$ cat src/rtl/tamagotchi_lcd_pkg.sv
// ============================================================================
// Module      : tamagotchi_lcd_pkg
// Description : Mood/stat codes and view-state encoding shared with the LCD
//               controller's figure decoding.
// Revision    : 1.0 - initial release
// ============================================================================
`default_nettype none

package tamagotchi_lcd_pkg;

    localparam int NUM_STATS = 4;

    typedef enum logic [1:0] {
        MOOD_SAD     = 2'b00,
        MOOD_HAPPY   = 2'b01,
        MOOD_NEUTRAL = 2'b10
    } mood_e;

    // Stat codes double as rotation indices, so they stay plain 2-bit values.
    localparam logic [1:0] STAT_HEALTH = 2'b00;
    localparam logic [1:0] STAT_ENERGY = 2'b01;
    localparam logic [1:0] STAT_FOOD   = 2'b10;
    localparam logic [1:0] STAT_FUN    = 2'b11;

    typedef enum logic [0:0] {
        ST_ROTATE = 1'b0,
        ST_ALERT  = 1'b1
    } view_state_e;

    function automatic logic [1:0] stat_inc(input logic [1:0] s);
        return s + 2'd1;
    endfunction

endpackage

`default_nettype wire

$ cat src/rtl/tick_gen.sv
// ============================================================================
// Module      : tick_gen
// Description : Free-running divider giving a one-cycle strobe every TICK_DIV
//               clocks; cleared only by reset.
// Revision    : 1.0 - initial release
// ============================================================================
`default_nettype none

module tick_gen #(
    parameter int TICK_DIV = 50000000
) (
    input  logic clk,
    input  logic reset,
    output logic tick
);

    localparam int CNT_W = (TICK_DIV > 1) ? $clog2(TICK_DIV) : 1;
    localparam logic [CNT_W-1:0] CNT_LAST = CNT_W'(TICK_DIV - 1);

    logic [CNT_W-1:0] cnt_q;
    logic [CNT_W-1:0] cnt_d;
    logic             last_w;

    assign last_w = (cnt_q == CNT_LAST);
    assign cnt_d  = last_w ? '0 : cnt_q + CNT_W'(1);
    assign tick   = last_w;

    always_ff @(posedge clk) begin
        if (!reset) begin
            cnt_q <= '0;
        end else begin
            cnt_q <= cnt_d;
        end
    end

endmodule

`default_nettype wire

$ cat src/rtl/lcd_view_sequencer.sv
// ============================================================================
// Module      : lcd_view_sequencer
// Description : Derives pet mood from four stat levels, rotates the shown stat
//               each few seconds and pre-empts rotation with a timed alert view.
// Revision    : 1.0 - initial release
// ============================================================================
`default_nettype none

module lcd_view_sequencer
    import tamagotchi_lcd_pkg::*;
#(
    parameter int LEVEL_W      = 3,
    parameter int MAX_LEVEL    = 5,
    parameter int TICK_DIV     = 50000000,
    parameter int ROTATE_SEC   = 3,
    parameter int ALERT_SEC    = 5,
    parameter int SAD_THRESH   = 1,
    parameter int HAPPY_THRESH = 4
) (
    input  logic               clk,
    input  logic               reset,
    input  logic [LEVEL_W-1:0] health,
    input  logic [LEVEL_W-1:0] food,
    input  logic [LEVEL_W-1:0] energy,
    input  logic [LEVEL_W-1:0] fun,
    output logic [3:0]         select_figures,
    output logic               view_changed,
    output logic               alert
);

    localparam int SEC_MAX = (ROTATE_SEC > ALERT_SEC) ? ROTATE_SEC : ALERT_SEC;
    localparam int SEC_W   = (SEC_MAX > 1) ? $clog2(SEC_MAX) : 1;

    localparam logic [SEC_W-1:0]   ROT_LAST   = SEC_W'(ROTATE_SEC - 1);
    localparam logic [SEC_W-1:0]   ALERT_LAST = SEC_W'(ALERT_SEC - 1);
    localparam logic [LEVEL_W-1:0] LVL_MAX    = LEVEL_W'(MAX_LEVEL);
    localparam logic [LEVEL_W-1:0] LVL_SAD    = LEVEL_W'(SAD_THRESH);
    localparam logic [LEVEL_W-1:0] LVL_HAPPY  = LEVEL_W'(HAPPY_THRESH);

    // Level pipeline, indexed by stat code
    logic [LEVEL_W-1:0]   raw_w  [NUM_STATS];
    logic [LEVEL_W-1:0]   sat_w  [NUM_STATS];
    logic [LEVEL_W-1:0]   lvl_q  [NUM_STATS];
    logic [LEVEL_W-1:0]   prev_q [NUM_STATS];
    logic [NUM_STATS-1:0] dec_w;
    logic [NUM_STATS-1:0] sad_w;
    logic [NUM_STATS-1:0] happy_w;

    logic                 tick_w;
    mood_e                mood_w;
    logic [1:0]           dec_stat_w;

    // View state
    view_state_e          state_q,      state_d;
    logic [1:0]           idx_q,        idx_d;
    logic [SEC_W-1:0]     sec_q,        sec_d;
    logic [1:0]           alert_stat_q, alert_stat_d;
    logic [3:0]           sf_q,         sf_d;
    logic                 vc_q,         vc_d;
    logic [1:0]           stat_d;

    assign raw_w[STAT_HEALTH] = health;
    assign raw_w[STAT_ENERGY] = energy;
    assign raw_w[STAT_FOOD]   = food;
    assign raw_w[STAT_FUN]    = fun;

    generate
        for (genvar i = 0; i < NUM_STATS; i++) begin : g_stat
            assign sat_w[i]   = (raw_w[i] > LVL_MAX) ? LVL_MAX : raw_w[i];
            assign dec_w[i]   = (lvl_q[i] < prev_q[i]);
            assign sad_w[i]   = (lvl_q[i] <= LVL_SAD);
            assign happy_w[i] = (lvl_q[i] >= LVL_HAPPY);
        end
    endgenerate

    // prev follows lvl by one cycle, so a decrease shows as a single-cycle dec
    always_ff @(posedge clk) begin
        lvl_q <= sat_w;
        if (!reset) begin
            prev_q <= sat_w;
        end else begin
            prev_q <= lvl_q;
        end
    end

    always_comb begin
        mood_w = MOOD_NEUTRAL;
        if (|sad_w) begin
            mood_w = MOOD_SAD;
        end else if (&happy_w) begin
            mood_w = MOOD_HAPPY;
        end
    end

    always_comb begin
        dec_stat_w = STAT_FUN;
        if (dec_w[STAT_HEALTH]) begin
            dec_stat_w = STAT_HEALTH;
        end else if (dec_w[STAT_FOOD]) begin
            dec_stat_w = STAT_FOOD;
        end else if (dec_w[STAT_ENERGY]) begin
            dec_stat_w = STAT_ENERGY;
        end
    end

    tick_gen #(
        .TICK_DIV (TICK_DIV)
    ) u_tick_gen (
        .clk   (clk),
        .reset (reset),
        .tick  (tick_w)
    );

    always_comb begin
        state_d      = state_q;
        idx_d        = idx_q;
        sec_d        = sec_q;
        alert_stat_d = alert_stat_q;

        // A fresh decrease overrides any tick handling in the same cycle
        if (|dec_w) begin
            state_d      = ST_ALERT;
            alert_stat_d = dec_stat_w;
            sec_d        = '0;
        end else if (tick_w) begin
            case (state_q)
                ST_ROTATE: begin
                    if (sec_q == ROT_LAST) begin
                        idx_d = stat_inc(idx_q);
                        sec_d = '0;
                    end else begin
                        sec_d = sec_q + SEC_W'(1);
                    end
                end
                ST_ALERT: begin
                    if (sec_q == ALERT_LAST) begin
                        state_d = ST_ROTATE;
                        idx_d   = stat_inc(alert_stat_q);
                        sec_d   = '0;
                    end else begin
                        sec_d = sec_q + SEC_W'(1);
                    end
                end
                default: begin
                    state_d = ST_ROTATE;
                    sec_d   = '0;
                end
            endcase
        end

        stat_d = (state_d == ST_ALERT) ? alert_stat_d : idx_d;
        sf_d   = {mood_w, stat_d};
        vc_d   = (sf_d != sf_q);
    end

    always_ff @(posedge clk) begin
        if (!reset) begin
            state_q      <= ST_ROTATE;
            idx_q        <= STAT_HEALTH;
            sec_q        <= '0;
            alert_stat_q <= STAT_HEALTH;
            sf_q         <= {MOOD_NEUTRAL, STAT_HEALTH};
            vc_q         <= 1'b0;
        end else begin
            state_q      <= state_d;
            idx_q        <= idx_d;
            sec_q        <= sec_d;
            alert_stat_q <= alert_stat_d;
            sf_q         <= sf_d;
            vc_q         <= vc_d;
        end
    end

    assign select_figures = sf_q;
    assign view_changed   = vc_q;
    assign alert          = (state_q == ST_ALERT);

endmodule

`default_nettype wire

$ cat config.mk
export PLATFORM = asap7
export DESIGN_NAME = lcd_view_sequencer
export DESIGN_NICKNAME = d
export VERILOG_FILES = /design/src/rtl/tamagotchi_lcd_pkg.sv /design/src/rtl/tick_gen.sv /design/src/rtl/lcd_view_sequencer.sv
export SDC_FILE = /design/constraint.sdc
export NUM_CORES = 1
export LEC_CHECK = 0
export ABC_AREA = 1
export BUFFER_PORTS_ARGS = -buffer_cell BUFx2_ASAP7_75t_R
export CAP_MARGIN = 20
export CORE_MARGIN = 1
export CORE_UTILIZATION = 55
export CORNER = BC
export DETAILED_ROUTE_END_ITERATION = 8
export GPL_TIMING_DRIVEN = 0
export HOLD_SLACK_MARGIN = 2.0
export PLACE_DENSITY = 0.75
export SYNTH_ARGS = -nofsm -noshare
export SYNTH_HDL_FRONTEND = slang
export SYNTH_SLANG_ARGS = --single-unit
export TNS_END_PERCENT = 1
$ cat constraint.sdc
# times in ps, capacitances in fF
create_clock -name clk -period 390 [get_ports clk]
set_input_delay 97.5 -clock clk [delete_from_list [all_inputs] [get_ports clk]]
set_output_delay 97.5 -clock clk [all_outputs]
set_load 1 [all_outputs]
==> results.sh, run 1 <==
export IMPL_worstHoldStart="u_tick_gen.cnt_q[23]"
export IMPL_layout_drive_gt1_share=0.2220
export IMPL_drv_cap=0
export IMPL_finalHoldViolCount=0
export IMPL_intPower_uw=360.9
export IMPL_cts_tree="built"
export IMPL_cts_root_buf="BUFx2"
export IMPL_grt_use_m4=0.02187
export IMPL_post_route_drc_count=0
export IMPL_insertion_delay_ps=45
export IMPL_m4_length_um=38
export IMPL_die_area_sq_um=135.8
export IMPL_crit_reg2reg_launch="lvl_q[7]"
export IMPL_drv_slew=0
export IMPL_status="finished, final reports clean"
export IMPL_synthesis_area_sq_um=51.28
export IMPL_power_switching_uw=144.4
export IMPL_hold_path_class="reg -> reg"
export IMPL_p_comb_frac=0.156
export IMPL_dpl_instance_area_sq_um=54.63
export IMPL_cp_required_ps=293
export IMPL_finalNetCount=464
export IMPL_wl_m3_um=338
export IMPL_p_leak_uw=0.03251
export IMPL_grt_max_degree=11
export IMPL_num_rows=35
export IMPL_clkPwrFrac=0.324
export IMPL_top_usage_layer="M2"
export IMPL_ant_nets=0
export IMPL_ys_ff_latch=63
export IMPL_synthesis_instances=421
export IMPL_swShare=0.2857
export IMPL_cts_sinks=63
export IMPL_wl_per_cell_um=1.371
export IMPL_crit_path_end_kind="primary output"
export IMPL_dp_hpwl_um=577.1
export IMPL_maxSlewHeadroom=0.8326
export IMPL_criticalPathCategory="reg -> out"
export IMPL_layout_commonest_cell="NOR2x1"
export IMPL_hold_buffers=0
export IMPL_vias=3156
export IMPL_avgViaCountPerCell=6.011
export IMPL_stdcell_area_sq_um=56.12
export IMPL_fmax_ghz=3.997
export IMPL_setup_tns_ps=0
export IMPL_synthDistinctLibCells=31
export IMPL_grt_pass1_wl_um=1275
export IMPL_seqPwrFrac=0.521
export IMPL_crit_arrival_ps=153
export IMPL_start_util=0.5645
export IMPL_drtPass1Iterations=4
export IMPL_grt_usage=0.07089
export IMPL_grt_use_m3=0.1338
export IMPL_cts_setup_buffers=0
export IMPL_ctsResizeCount=0
export IMPL_drtIter0Drc=38
export IMPL_worstSetupStartpoint="alert"
export IMPL_fp_dieH_um=11.66
export IMPL_final_cell_mix="64 x NOR2x1, 63 x DFFHQNx1, 60 x INVx1"
export IMPL_postSynthAreaPerCell_sq_um=0.1218
export IMPL_clock_skew_ps=4.666
export IMPL_place_ws_ps=155.4
export IMPL_diodes=0
export IMPL_routed_wl_um=720
export IMPL_area_growth_pct=9.440
export IMPL_chipWidth_um=11.66
export IMPL_rsz0062_at_grt="no"
export IMPL_cp_max_fo=7
export IMPL_cts_made_buffers=9
export IMPL_cts_buffer_depth=2
export IMPL_coreArea_sq_um=90.83
export IMPL_pwr_density_cell_nw_per_um2=9005
export IMPL_syn_num_nets=435
export IMPL_setup_viol=0
export IMPL_peakVddDrop_mv=2.589
export IMPL_yosysSeqAreaShare=0.3583
export IMPL_first_global_vias=3090
export IMPL_ys_warn_count=1
export IMPL_h_tree_depth=3
export IMPL_fin_crit_ps=250.2
export IMPL_worst_slew_pin_slew_ps=53.58
export IMPL_clkSlewWorstSetupHoldPaths_ps=25
export IMPL_final_setup_worst_slack_ps=139.8
export IMPL_place_congestion=0.5420
export IMPL_port_buffers=18
export IMPL_io_pins=20
export IMPL_gr_total_overflow=0
export IMPL_fin_crit_sh=0.6415
export IMPL_m2Wirelength_um=325
export IMPL_start_kind="flop"
export IMPL_m2_usage=0.1694
==> cells by family (layout without fill, tap and decap cells) <==
group / after synthesis / count (layout) / share of synthesized area
buffers and inverters: 79 / 113 / 0.07677
XOR/XNOR: 9 / 9 / 0.02843
AO/OA/AOI/OAI: 86 / 86 / 0.1879
AND/OR/NAND/NOR: 184 / 184 / 0.3486
flip-flops: 63 / 63 / 0.3583
==> state kept, by name, indices dropped and copies added, names as in the netlist <==
name and cells:
view_changed 1, u_tick_gen.cnt_q 26, alert_stat_q 2, sec_q 3, prev_q 12, idx_q 2, lvl_q 12, select_figures 4
alert 1
==> through the flow <==
step,total power [uW],std cells,hold slack [ps],utilization
3_5_place_dp,351.8,509,39.74,0.6014
3_3_place_gp,350.8,509,39.27,0.6014
5_1_grt,521.3,525,41.57,0.6178
6_report,505.3,525,39.97,0.6178
4_1_cts,509.2,525,40.31,0.6178
2_1_floorplan,338.7,421,38.30,-
==> metal layers <==
layer / vias up / share of wire
M5: 0 / 0.025
M1: 1385 / -
M7: - / 0
M6: 0 / 0
M2: 1676 / 0.45
M3: 79 / 0.47
M4: 16 / 0.053
==> power by group through the flow <==
stage	sequential (uW)	clock, uW	combinational (uW)
finish	263	164	78.8
global route	264	174	83.5
CTS	263	167	79.4
detailed placement	273	0	79.3
global placement	272	0	78.5
floorplan	272	0	67.0
==> layout make-up <==
class                           instances  area (sq um)
Inverter                               71         3.324
Tap cell                               70         2.041
Buffer                                  8        0.6124
Clock inverter                          2        0.1458
Clock buffer                           14         1.341
Fill cell                             507         34.72
Timing Repair Buffer                   18         1.312
Sequential cell                        63         18.37
Multi-Input combinational cell        279         28.97
==> critical path, cell delays in order (launching register included) <==
cell and delay [ps]:
DFFHQNx1 51, INVx1 34, BUFx2 22
==> synth_stat cells <==
library cell,n,area share
AND2x2,12,0.020
AND2x4,1,0.0028
AND3x1,19,0.032
AND3x2,1,0.0020
AND4x1,2,0.0040
AO21x1,22,0.038
AO22x1,1,0.0026
AOI21x1,23,0.052
AOI22x1,8,0.023
BUFx2,6,0.0085
BUFx3,2,0.0034
DFFHQNx1,63,0.36
INVx1,60,0.051
INVx2,9,0.010
INVx4,2,0.0034
NAND2x1,57,0.097
NAND2x2,5,0.014
NAND3x1,8,0.025
NOR2x1,64,0.11
NOR2x2,8,0.023
NOR3x1,3,0.0094
OA211x2,5,0.011
OA21x2,6,0.012
OAI21x1,18,0.041
OAI22x1,3,0.0085
OR2x2,1,0.0017
OR2x6,1,0.0034
OR4x1,2,0.0040
XNOR2x2,2,0.0063
XOR2x1,1,0.0034
XOR2x2,6,0.019
==> final timing paths <==
| check | to | slack (ps) | cells after the start |
|---|---|---|---|
| max | alert | 140 | 2 |
| min reg2reg | u_tick_gen.cnt_q[23] | 40 | 1 |
| min | u_tick_gen.cnt_q[23] | 40 | 1 |
| max reg2reg | view_changed | 159 | 11 |
Note: power is estimated with default switching activity, not from simulation.
==> inputs of run 2 (changes only) <==
--- a/config.mk
+++ b/config.mk
@@ -5,7 +5,7 @@
 export SDC_FILE = /design/constraint.sdc
 export NUM_CORES = 1
 export LEC_CHECK = 0
-export ABC_AREA = 1
+export ABC_AREA = 0
 export BUFFER_PORTS_ARGS = -buffer_cell BUFx2_ASAP7_75t_R
 export CAP_MARGIN = 20
 export CORE_MARGIN = 1
==> constraint.sdc (replaced) <==
# times in ps, capacitances in fF
create_clock -name clk -period 260 [get_ports clk]
set_input_delay 65 -clock clk [delete_from_list [all_inputs] [get_ports clk]]
set_output_delay 65 -clock clk [all_outputs]
set_load 1 [all_outputs]
==> results.sh, run 2 <==
export IMPL_status="complete, but fails checks"
export IMPL_violations="setup timing"
export IMPL_finalHoldViolCount=0
export IMPL_ant_nets=0
export IMPL_synthesis_area_sq_um=41.39
export IMPL_criticalPathCategory="reg -> reg"
export IMPL_yosysMostFrequentCell="DFFHQNx1"
export IMPL_ys_async_sr_fraction=0
export IMPL_pwr_density_cell_nw_per_um2=16990
export IMPL_gr_total_overflow=0
export IMPL_start_util=0.5724
export IMPL_grt_usage=0.07691
export IMPL_synth_top_cell_by_area="DFFHQNx1"
export IMPL_layout_commonest_cell="DFFHQNx1"
export IMPL_drv_cap=0
export IMPL_setup_viol=4
export IMPL_fp_dieH_um=10.68
export IMPL_finalNetCount=370
export IMPL_rsz0062_at_grt="yes"
export IMPL_h_tree_depth=3
export IMPL_final_cell_mix="60 x DFFHQNx1, 42 x INVx1, 37 x NAND2x1"
export IMPL_cts_tree="built"
export IMPL_fin_crit_ps=266.4
export IMPL_clkPwrFrac=0.422
export IMPL_avgViaCountPerCell=6.615
export IMPL_synthesis_instances=311
export IMPL_grt_max_degree=14
export IMPL_total_power_uw=826.6
export IMPL_crit_family="simple AND/OR/NAND/NOR gates"
export IMPL_crit_reg2reg_launch="u_tick_gen.cnt_q[4]"
export IMPL_vias=2798
export IMPL_post_route_drc_count=0
export IMPL_cp_max_fo=4
export IMPL_path_buf_inv=0
export IMPL_cts_made_buffers=9
export IMPL_synth_comb_area_leader="simple AND/OR/NAND/NOR gates"
export IMPL_clock_skew_ps=5.250
export IMPL_num_rows=31
export IMPL_synthDominantCellAreaShare=0.4438
export IMPL_drtPass1Iterations=3
export IMPL_p_leak_uw=0.03178
export IMPL_synth_compound_area_share=0.1582
export IMPL_drtIter0Drc=99
export IMPL_port_buffers=18
export IMPL_nFillCells=387
export IMPL_seqPwrFrac=0.471
export IMPL_synth_area_top_cells="DFFHQNx1 44%, NAND2x1 7.8%, AND3x1 6.1%"
export IMPL_yosys_top_cells_count="63 x DFFHQNx1, 42 x INVx1, 37 x NAND2x1, 29 x AND3x1, 18 x AND2x2"
export IMPL_fmax_ghz=3.754
export IMPL_final_setup_worst_slack_ps=-6.371
export IMPL_start_kind="flop"
export IMPL_die_area_sq_um=114.0
export IMPL_postSynthAreaPerCell_sq_um=0.1331
export IMPL_cts_root_buf="BUFx2"
export IMPL_holdWs_ps=16.82
export IMPL_slowest_stage="OR5x2"
export IMPL_synth_xor_area_frac=0.04297
export IMPL_power_switching_uw=211.5
export IMPL_dp_cells=391
export IMPL_coreArea_sq_um=72.32
export IMPL_routed_wl_um=657
export IMPL_regArea_sq_um=18.41
export IMPL_drv_slew=0
export IMPL_grt_pass1_wl_um=1118
export IMPL_dp_hpwl_um=465.2
export IMPL_first_global_vias=2645
export IMPL_yosysSeqAreaShare=0.4438
export IMPL_chipWidth_um=10.68
export IMPL_syn_num_nets=325
export IMPL_synthDistinctLibCells=39
export IMPL_swShare=0.2559
export IMPL_stdcell_count=423
export IMPL_reg_largest_list="u_tick_gen.cnt_q x26, lvl_q x12, prev_q x12"
export IMPL_layout_drive_gt1_share=0.3546
export IMPL_cp_required_ps=299
export IMPL_worstSetupStartpoint="u_tick_gen.cnt_q[4]"
export IMPL_intPower_uw=615.0
export IMPL_synthSimpleGateAreaFrac=0.2920
export IMPL_area_growth_pct=17.51
export IMPL_wl_per_cell_um=1.553
export IMPL_ys_flop_type="DFFHQNx1"
export IMPL_diodes=0
export IMPL_crit_chain="OR5x2 -> OR4x2 -> OR3x2 -> OR4x2 -> OR3x2 -> OR2x2 -> XNOR2x1 -> AND2x4"
export IMPL_clkSlewWorstSetupHoldPaths_ps=30
export IMPL_fin_crit_sh=1.025
export IMPL_cts_buffer_depth=2
export IMPL_insertion_delay_ps=48
export IMPL_worstHoldStart="food[2]"
export IMPL_place_ws_ps=-37.60
export IMPL_maxSlewHeadroom=0.8464
export IMPL_crit_arrival_ps=305
export IMPL_top_register="u_tick_gen.cnt_q"
export IMPL_crit_path_end_kind="flop"
export IMPL_p_comb_frac=0.107
export IMPL_post_route_util=0.6726
export IMPL_hold_path_class="in -> reg"
export IMPL_multiInputGateArea_sq_um=20.41
export IMPL_cp_slowest_stage_delay_ps=45
export IMPL_place_congestion=0.5442
export IMPL_ys_ff_latch=63
export IMPL_worst_slew_pin_slew_ps=49.14
export IMPL_cts_sinks=63
export IMPL_peakVddDrop_mv=6.929
export IMPL_largest_reg_flops=26
export IMPL_ys_warn_count=1
export IMPL_synth_fa_ha_area_frac=0
export IMPL_io_pins=20
[run 2: changes by cell type in the layout (fill, tap and decap cells not counted), moves of 9 or more]
cell,delta
INVx2,-9
OAI21x1,-10
AOI21x1,-22
BUFx3,+14
INVx1,-18
NAND2x1,-20
NOR2x1,-59
AND3x1,+10
[run 2: worst register-to-register path: cells and delay by family (launching register included)]
kind	cells	stage delay, ps
XOR/XNOR	1	10
flip-flops	1	42
AND/OR/NAND/NOR	7	205
[run 2: cell type report]
class,instances,area share
Tap cell,62,0.03717
Clock inverter,4,0.01739
Buffer,10,0.01619
Inverter,42,0.03777
Multi-Input combinational cell,196,0.4197
Sequential cell,63,0.3786
Clock buffer,12,0.03627
Timing Repair Buffer,34,0.05695
[run 2: cells by family (layout without fill, tap and decap cells)]
group           count (synthesis)  in the layout
flops                          63             63
buf+inv                        52            102
compound gates                 56             56
xor+xnor                       11             11
simple gates                  129            129
[run 2: power groups by stage]
| stage | combinational, uW | sequential [uW] | clock [uW] |
|---|---|---|---|
| 4_1_cts | 88.9 | 389 | 351 |
| 6_report | 88.7 | 389 | 349 |
| 3_5_place_dp | 85.1 | 404 | 0 |
| 2_1_floorplan | 70.1 | 403 | 0 |
| 3_3_place_gp | 84.7 | 404 | 0 |
| 5_1_grt | 93.0 | 390 | 364 |
[run 2: through the flow]
stage | cell area, sq um | TNS (ps)
5_1_grt | 48.64 | -37.70
2_1_floorplan | 41.39 | -80.61
6_report | 48.64 | -18.85
3_5_place_dp | 44.51 | -246.9
3_3_place_gp | 44.51 | -208.3
4_1_cts | 48.35 | -27.26
[run 2: path summary, 6_finish.rpt]
path	to	slack, ps	cells past startpoint
setup / recovery	u_tick_gen.cnt_q[25]	-6	8
hold / removal	lvl_q[5]	17	1
setup reg to reg	u_tick_gen.cnt_q[25]	-6	8
hold reg to reg	prev_q[0]	44	2
[run 2: metal layers]
metal  vias up  GRT usage  wire (um)
M6           0          0          0
M3          99     0.1515        321
M4          24    0.02200         38
M7           -          0          0
M2        1531     0.1695        274
M5           0    0.03338         22
M1        1144          -          -
[run 2: what timing repair did]
action / in CTS / in global routing
setup buffers: 13 / 3
pin swaps: 12 / 1
hold buffers: 0 / 0
gates cloned: 0 / 0
setup endpoints to repair: 24 / 6
resized for setup: 2 / 2
